**src/rtl/hamming_decode_scheduler.sv**
```systemverilog
// Purpose: two-requester round-robin front end for a shared bit-serial Hamming(7,4) decoder.
// Latency: grant at T, dec_ena T+1..T+7 (LSB first), WAIT from T+8, rsp_valid no earlier than T+9.
// Backpressure: reqN_ready only in IDLE (one per grant); rsp_* is an unthrottled one-cycle pulse.
//
// Ports:
//   clk, rst                   rising-edge clock, synchronous active-high reset
//   reqN_valid/code/ready      requester N codeword handshake (N = 0, 1)
//   dec_ena, dec_bit           serial codeword stream to the decoder
//   dec_valid/data/syndrome    decoder result, sampled only while waiting
//   rsp_valid/id/data/err/timeout  response pulse back to the owning requester
//   err_count                  saturating count of responses with rsp_err set
//   busy                       high whenever a transaction is in flight
module hamming_decode_scheduler #(
  parameter int unsigned TIMEOUT = 15
) (
  input  logic       clk,
  input  logic       rst,
  input  logic       req0_valid,
  input  logic [6:0] req0_code,
  output logic       req0_ready,
  input  logic       req1_valid,
  input  logic [6:0] req1_code,
  output logic       req1_ready,
  output logic       dec_ena,
  output logic       dec_bit,
  input  logic       dec_valid,
  input  logic [3:0] dec_data,
  input  logic [2:0] dec_syndrome,
  output logic       rsp_valid,
  output logic       rsp_id,
  output logic [3:0] rsp_data,
  output logic       rsp_err,
  output logic       rsp_timeout,
  output logic [7:0] err_count,
  output logic       busy
);

  typedef enum logic [1:0] {IDLE, SHIFT, WAIT, RESP} state_t;

  // Counter value seen in the last WAIT cycle that may still accept a result.
  localparam logic [7:0] LAST_WAIT = 8'(TIMEOUT - 1);

  state_t     state_q;
  logic       last_q;       // id granted most recently; the other side wins a tie
  logic       id_q;
  logic [6:0] code_q;
  logic [2:0] bit_idx_q;
  logic [7:0] wait_cnt_q;
  logic [7:0] err_count_q;
  logic       dec_ena_q;
  logic       dec_bit_q;
  logic       busy_q;
  logic       rsp_valid_q;
  logic       rsp_id_q;
  logic [3:0] rsp_data_q;
  logic       rsp_err_q;
  logic       rsp_timeout_q;

  logic       grant_vld_d;
  logic       grant_id_d;
  logic [6:0] grant_code_d;

  // Grant decision is combinational so ready coincides with the accepting cycle.
  // rst masks it so nothing is accepted on a reset edge.
  always_comb begin
    grant_vld_d = (state_q == IDLE) && !rst && (req0_valid || req1_valid);
    if (req0_valid && req1_valid) begin
      grant_id_d = ~last_q;
    end else begin
      grant_id_d = req1_valid;
    end
    grant_code_d = grant_id_d ? req1_code : req0_code;
  end

  assign req0_ready = grant_vld_d && !grant_id_d;
  assign req1_ready = grant_vld_d &&  grant_id_d;

  always_ff @(posedge clk) begin
    if (rst) begin
      state_q       <= IDLE;
      last_q        <= 1'b1;
      id_q          <= 1'b0;
      code_q        <= '0;
      bit_idx_q     <= '0;
      wait_cnt_q    <= '0;
      err_count_q   <= '0;
      dec_ena_q     <= 1'b0;
      dec_bit_q     <= 1'b0;
      busy_q        <= 1'b0;
      rsp_valid_q   <= 1'b0;
      rsp_id_q      <= 1'b0;
      rsp_data_q    <= '0;
      rsp_err_q     <= 1'b0;
      rsp_timeout_q <= 1'b0;
    end else begin
      // Serial and response outputs are pulses; each state re-asserts what it needs.
      dec_ena_q     <= 1'b0;
      dec_bit_q     <= 1'b0;
      rsp_valid_q   <= 1'b0;
      rsp_id_q      <= 1'b0;
      rsp_data_q    <= '0;
      rsp_err_q     <= 1'b0;
      rsp_timeout_q <= 1'b0;

      case (state_q)
        IDLE: begin
          if (grant_vld_d) begin
            state_q   <= SHIFT;
            id_q      <= grant_id_d;
            last_q    <= grant_id_d;
            code_q    <= grant_code_d;
            bit_idx_q <= '0;
            busy_q    <= 1'b1;
            // Present bit 0 in the first SHIFT cycle.
            dec_ena_q <= 1'b1;
            dec_bit_q <= grant_code_d[0];
          end
        end

        SHIFT: begin
          if (bit_idx_q == 3'd6) begin
            state_q    <= WAIT;
            wait_cnt_q <= '0;
          end else begin
            bit_idx_q <= bit_idx_q + 3'd1;
            dec_ena_q <= 1'b1;
            dec_bit_q <= code_q[bit_idx_q + 3'd1];
          end
        end

        WAIT: begin
          wait_cnt_q <= wait_cnt_q + 8'd1;
          // A result in the final allowed cycle wins over the timeout.
          if (dec_valid) begin
            state_q     <= RESP;
            rsp_valid_q <= 1'b1;
            rsp_id_q    <= id_q;
            rsp_data_q  <= dec_data;
            rsp_err_q   <= |dec_syndrome;
          end else if (wait_cnt_q == LAST_WAIT) begin
            state_q       <= RESP;
            rsp_valid_q   <= 1'b1;
            rsp_id_q      <= id_q;
            rsp_timeout_q <= 1'b1;
          end
        end

        RESP: begin
          state_q <= IDLE;
          busy_q  <= 1'b0;
          if (rsp_err_q && (err_count_q != 8'hFF)) begin
            err_count_q <= err_count_q + 8'd1;
          end
        end

        default: state_q <= IDLE;
      endcase
    end
  end

  assign dec_ena     = dec_ena_q;
  assign dec_bit     = dec_bit_q;
  assign busy        = busy_q;
  assign rsp_valid   = rsp_valid_q;
  assign rsp_id      = rsp_id_q;
  assign rsp_data    = rsp_data_q;
  assign rsp_err     = rsp_err_q;
  assign rsp_timeout = rsp_timeout_q;
  assign err_count   = err_count_q;

endmodule

```
**config.mk**
```make
export PLATFORM = ihp-sg13g2
export DESIGN_NAME = hamming_decode_scheduler
export DESIGN_NICKNAME = d
export VERILOG_FILES = /design/src/rtl/hamming_decode_scheduler.sv
export SDC_FILE = /design/constraint.sdc
export NUM_CORES = 1
export LEC_CHECK = 0
export BUFFER_PORTS_ARGS = -buffer_cell sg13g2_buf_4
export CORE_MARGIN = 20
export CORE_UTILIZATION = 50
export DETAILED_ROUTE_END_ITERATION = 8
export GPL_TIMING_DRIVEN = 0
export PLACE_DENSITY = 0.75
export RECOVER_POWER = 50
export SYNTH_ARGS = -nofsm -noshare
export SYNTH_HDL_FRONTEND = slang
export SYNTH_SLANG_ARGS = --single-unit
export TNS_END_PERCENT = 10
```
**constraint.sdc**
```tcl
create_clock -name clk -period 2.2 [get_ports clk]
set_input_delay 0.44 -clock clk [delete_from_list [all_inputs] [get_ports clk]]
set_output_delay 0.44 -clock clk [all_outputs]
set_load 0.05 [all_outputs]
```
==> results of run 1 <==
==> registers in the layout, indices dropped and copies added, names as in the netlist <==
name / flops
bit_idx_q: 3
busy: 1
code_q: 7
dec_bit: 1
dec_ena: 1
err_count: 8
id_q: 1
last_q: 1
rsp_data: 4
rsp_err: 1
rsp_id: 1
rsp_timeout: 1
rsp_valid: 1
state_q: 2
wait_cnt_q: 8
==> worst max-delay path: cells and delay by family <==
kind                   cells  cell delay, ps
AND/OR/NAND/NOR            3             680
buffers and inverters      4             430
==> layer usage <==
metal	share of wire	GRT usage
Metal4	0.029	0.00116
Metal5	0	0
Metal3	0.40	0.0890
Metal2	0.57	0.178
==> layout by cell type (no fill, tap or decap) <==
cell	Yosys	routed
nand2_1	13	13
buf_1	5	36
nand2b_1	3	3
dfrbpq_1	41	41
and2_1	9	9
and4_1	1	1
mux2_2	1	1
nor2b_1	5	5
a221oi_1	3	3
xnor2_1	1	1
buf_4	0	34
a22oi_1	1	1
a21oi_1	31	31
inv_1	22	29
buf_2	3	2
nand3b_1	1	1
nor2_1	19	19
nand3_1	14	14
mux2_1	2	2
or4_1	1	1
or2_1	1	1
xor2_1	1	1
nor3_2	1	1
nand4_1	2	2
tiehi	1	41
nor4_2	1	1
nor3_1	20	20
o21ai_1	11	11
nor4_1	2	2
a21o_1	3	3
and3_1	12	12
dlygate4sd3_1	0	1
buf_16	3	2
==> worst max-delay path by stage <==
stage / startpoint / to / slack (ps) / depth (start not counted)
2_1_floorplan: req1_valid / req0_ready / 510 / 5
3_3_place_gp: req1_valid / req1_ready / 340 / 6
3_5_place_dp: req1_valid / req1_ready / 230 / 7
4_1_cts: req1_valid / req1_ready / 230 / 7
5_1_grt: req1_valid / req1_ready / 40 / 7
6_report: req1_valid / req1_ready / 200 / 7
==> power breakdown <==
group          total (mW)  switching (mW)  internal (mW)
Sequential           1.03         0.00727           1.03
Clock               0.334           0.174          0.160
Combinational       0.118          0.0649         0.0532
Total                1.48           0.246           1.24
==> cells by family after synthesis <==
| family | after synthesis | share of synthesized area |
|---|---|---|
| buffers and inverters | 33 | 0.0824 |
| AND/OR/NAND/NOR | 105 | 0.253 |
| AO/OA/AOI/OAI | 49 | 0.122 |
| XOR/XNOR | 2 | 0.00749 |
| flip-flops | 41 | 0.519 |
| multiplexers | 3 | 0.0145 |
| other | 1 | 0.00187 |
==> cell type report <==
class	instances	area share
buffer	11	0.0346
clock buffer	9	0.0268
clock inverter	7	0.00780
inverter	22	0.0245
multi-input combinational	159	0.315
sequential	41	0.411
tie	41	0.0609
timing repair buffer	55	0.119
==> run_results.csv, run 1 <==
group,metric,value,unit
placed_design,dp.cells,329,
placed_design,portBuffers,45,
routing,drt-total-wl,7.11,mm
hold_path,hold_class,"register to register",
clocking,hold_buffers,0,
sta,worst_slew_pin_slew,375,ps
worst_setup_path,cp-start-kind,"input port",
sta,fmax,501,MHz
worst_setup_path,path_cells,"buf_1 -> buf_1 -> nor2_1 -> nor4_2 -> nand3_1 -> inv_1 -> buf_4",
status,status,"finished, final reports clean",
global_routing,grt_usage,0.0642,
placed_design,dp_hpwl,5.69,mm
die,core,7300,um^2
routing,vias_per_cell,5.39,
yosys,synthTopCellsByArea,"dfrbpq_1, a21oi_1, nor3_1, and3_1, nor2_1",
sta,slew_viol_final,0,
worst_setup_path,path_class,"input port to output port",
die,dieArea,16400,um^2
cells_and_area,multi_input_area,1540,um^2
worst_setup_path,cp.arrival,1560,ps
sta,finalSetupTns,0,ps
clocking,htree_levels,3,
yosys,ys.flop_type,"dfrbpq_1",
clocking,clock_latency,230,ps
sta,period_minus_slack,2000,ps
yosys,syn_avg_cell_area,16.6,um^2
cells_and_area,postLayoutCoreUtil,0.668,
cells_and_area,final_area,4880,um^2
sta,skew,4.86,ps
worst_setup_path,crit_top_cell,"buf_1",
routing,wl_metal4,205,um
clocking,cts_tree,"done",
routing,drc,0,
sta,hold_ws,284,ps
global_routing,grt_pass1_wl,11.6,mm
worst_setup_path,critPathMaxStageDelay,310,ps
die,initial_core_util,0.530,
power_and_ir_drop,powerDensity,304,nW/um^2
clocking,root_buffer,"buf_4",
cells_and_area,nNetsFinal,366,
routing,drt_first_pass_iters,4,
routing,drt-metal2-wl,4.03,mm
routing,wl_metal3,2.87,mm
yosys,synth_top_cells_by_count,"dfrbpq_1, a21oi_1, inv_1",
worst_setup_path,cp.required,1760,ps
yosys,yosys.cell_types.count,31,
sta,hold_violations,0,
yosys,yosys.area.top_type,"dfrbpq_1",
hold_path,hold_depth,1,
hold_path,worst_hold_path.endpoint,"rsp_id$_SDFF_PP0_",
routing,ant_nets,0,
cells_and_area,num_antenna_cells,0,
sta,slew_headroom,0.851,
clocking,numCtsBuffers,9,
clocking,cts.sinks,41,
worst_setup_path,ff2ff_setup_slack,510,ps
yosys,netlist_instances,234,
routing,drt_iter0_drc,87,
sta,setup_viol,0,
power_and_ir_drop,p_leak,172,nW
die,rows,22,
clocking,cts.clk_slew.worst_paths,40,ps
job,cap_violations,0,
die,die_y,128,um
worst_setup_path,worst_path_max_delay_cell,"nor4_2",
global_routing,grt_overflow_total,0,
cells_and_area,fill_cells,387,
routing,wl_per_cell,20.6,um
worst_setup_path,r2r_end,"wait_cnt_q[7]$_SDFFE_PP0P_",
worst_setup_path,cp_max_fo,8,
die,die_x,128,um
cells_and_area,area_growth,26.0,%
routing,vias,1858,
sta,rsz0062_at_grt,"no",
power_and_ir_drop,peakVddDrop,0.00444,V
sta,period_share,0.908,
global_routing,grt_antenna_before_repair,0,
yosys,yosysWarnings,1,
die,ios,47,
placed_design,place_area,4890,um^2
yosys,synth.most_common_cell,"dfrbpq_1",
clocking,cts-resized-gates,0,
sta,setup_ws,203,ps
sta,fanout_violations,0,
clocking,clock_path_buffers,2,
yosys,synth-seq-cells,41,
yosys,ys_seq_area_frac,0.519,
worst_setup_path,r2r_start,"bit_idx_q[1]$_SDFFE_PP0P_",
cells_and_area,final_cells,345,
cells_and_area,seq_area,2010,um^2
yosys,yosys.area.top_type_share,0.519,
global_routing,grt_pass1_vias,1828,
global_routing,grt_max_degree,9,
placed_design,place_congestion,0.492,
clocking,postCtsSetupBuffers,0,
hold_path,hold_start,"id_q$_SDFFE_PP0P_",
yosys,synth_area,3870,um^2
die,n_tap_cell,0,
placed_design,pre_cts_ws,232,ps
cells_and_area,drive_gt1_frac,0.119,
power_and_ir_drop,power.total,1.48,mW
worst_setup_path,endpoint_kind,"output port",
worst_setup_path,reg2regPathDepth,6,
(Power assumes the default switching activity.)
==> run 2, diff against run 1 <==
--- a/config.mk
+++ b/config.mk
@@ -10,7 +10,7 @@
 export CORE_UTILIZATION = 50
 export DETAILED_ROUTE_END_ITERATION = 8
 export GPL_TIMING_DRIVEN = 0
-export PLACE_DENSITY = 0.75
+export PLACE_DENSITY_LB_ADDON = 0.08
 export RECOVER_POWER = 50
 export SYNTH_ARGS = -nofsm -noshare
 export SYNTH_HDL_FRONTEND = slang
==> run 2 against run 1 <==
  * Core utilization barely moved
  * Die area stayed put
  * Via count is 2.9% lower
  * Hold slack got worse by 1.4 ps
  * Clock-buffer cell count unchanged
  * Power is 0.37% higher
  * Worst setup slack better by 59 ps
  * Highest routed layer unchanged
  * Flip-flop and latch count unchanged
  * Global-route usage hardly changed
==> run_results.csv, run 2 (synthesis gave the netlist of run 1 again) <==
group,metric,value,unit
sta,period_share,0.881,
sta,rsz0062_at_grt,"no",
cells_and_area,nNetsFinal,366,
die,dieArea,16400,um^2
worst_setup_path,critPathMaxStageDelay,300,ps
placed_design,pre_cts_ws,243,ps
routing,drt_first_pass_iters,4,
die,core,7300,um^2
sta,skew,7.93,ps
routing,wl_metal3,2.95,mm
routing,ant_nets,0,
die,ios,47,
worst_setup_path,cp.arrival,1500,ps
worst_setup_path,cp.required,1760,ps
cells_and_area,drive_gt1_frac,0.122,
routing,vias_per_cell,5.23,
clocking,root_buffer,"buf_4",
global_routing,grt_usage,0.0638,
power_and_ir_drop,powerDensity,305,nW/um^2
global_routing,use_metal3,0.0954,
status,status,"finished, final reports clean",
routing,drt-metal2-wl,4.08,mm
routing,drc,0,
sta,setup_ws,262,ps
clocking,hold_buffers,0,
sta,finalSetupTns,0,ps
sta,fanout_violations,0,
sta,period_minus_slack,1940,ps
global_routing,grt_pass1_wl,11.5,mm
worst_setup_path,path_cells,"buf_2 -> buf_1 -> nor2_1 -> nor4_2 -> nand3_1 -> inv_1 -> buf_4",
sta,setup_viol,0,
routing,wl_per_cell,20.8,um
placed_design,place_congestion,0.493,
routing,wl_metal4,135,um
global_routing,grt_antenna_before_repair,0,
worst_setup_path,worst_path_max_delay_cell,"nor4_2",
global_routing,grt_pass1_vias,1886,
worst_setup_path,path_class,"input port to output port",
cells_and_area,fill_cells,394,
die,initial_core_util,0.530,
global_routing,use_metal4,0.00349,
die,n_tap_cell,0,
sta,worst_slew_pin_slew,356,ps
sta,slew_headroom,0.858,
die,die_y,128,um
placed_design,portBuffers,45,
clocking,cts.clk_slew.worst_paths,40,ps
hold_path,hold_class,"register to register",
clocking,cts-resized-gates,0,
global_routing,grt_use_metal2,0.165,
global_routing,grt_max_degree,9,
cells_and_area,area_growth,26.1,%
clocking,cts.sinks,41,
clocking,clock_latency,230,ps
cells_and_area,num_antenna_cells,0,
die,die_x,128,um
die,rows,22,
cells_and_area,postLayoutCoreUtil,0.669,
sta,hold_violations,0,
clocking,clock_path_buffers,2,
routing,drt-total-wl,7.17,mm
worst_setup_path,cp-start-kind,"input port",
worst_setup_path,cp_max_fo,8,
clocking,numCtsBuffers,9,
placed_design,dp_hpwl,5.67,mm
routing,vias,1805,
job,cap_violations,0,
global_routing,busiest_layer,"Metal2",
cells_and_area,mostFrequentLayoutCells,"dfrbpq_1, tiehi, buf_1",
power_and_ir_drop,p_leak,171,nW
sta,slew_viol_final,0,
clocking,postCtsSetupBuffers,0,
worst_setup_path,ff2ff_setup_slack,510,ps
routing,drt_iter0_drc,53,
power_and_ir_drop,peakVddDrop,0.00283,V
worst_setup_path,endpoint_kind,"output port",
clocking,htree_levels,3,
global_routing,grt_overflow_total,0,
sta,fmax,516,MHz
clocking,cts_tree,"done",
-- run 2: routing by layer --
metal | up-vias | part of all wire
Metal1 | 1013 | -
Metal2 | 769 | 0.57
Metal3 | 23 | 0.41
Metal4 | 0 | 0.019
Metal5 | - | 0
-- run 2: critical path: cells and delay by family --
family	cells	cell delay [ps]
buffers and inverters	4	400
AND/OR/NAND/NOR	3	650
-- run 2: area by class of cell --
type / count / area, um^2 / area share
tie: 41 / 298 / 0.0609
timing repair buffer: 55 / 581 / 0.119
inverter: 22 / 120 / 0.0245
multi-input combinational: 159 / 1540 / 0.315
sequential: 41 / 2010 / 0.411
clock inverter: 7 / 38.1 / 0.00780
clock buffer: 9 / 131 / 0.0267
buffer: 11 / 171 / 0.0349
-- run 2: worst paths after layout --
| check | start | endpoint | depth (start not counted) |
|---|---|---|---|
| max | req1_valid | req1_ready | 7 |
| min | id_q$_SDFFE_PP0P_ | rsp_id$_SDFF_PP0_ | 1 |
| max reg2reg | bit_idx_q[1]$_SDFFE_PP0P_ | wait_cnt_q[7]$_SDFFE_PP0P_ | 6 |
| min reg2reg | id_q$_SDFFE_PP0P_ | rsp_id$_SDFF_PP0_ | 1 |
-- run 2: report_power, final --
part | total (mW) | internal (mW) | switching, mW
registers | 1.03 | 1.03 | 0.00778
logic | 0.118 | 0.0533 | 0.0644
clock network | 0.339 | 0.160 | 0.179
total | 1.49 | 1.24 | 0.252
-- run 2: per-stage QoR --
step                      instance area [um^2]  cells  total power, mW  hold slack, ps
after floorplan                           4160    274             1.12             255
after global placement                    4820    319             1.16             265
after detailed placement                  4890    329             1.17             274
after CTS                                 5060    345             1.51             288
after global routing                      4880    345             1.55             296
final                                     4880    345             1.49             283
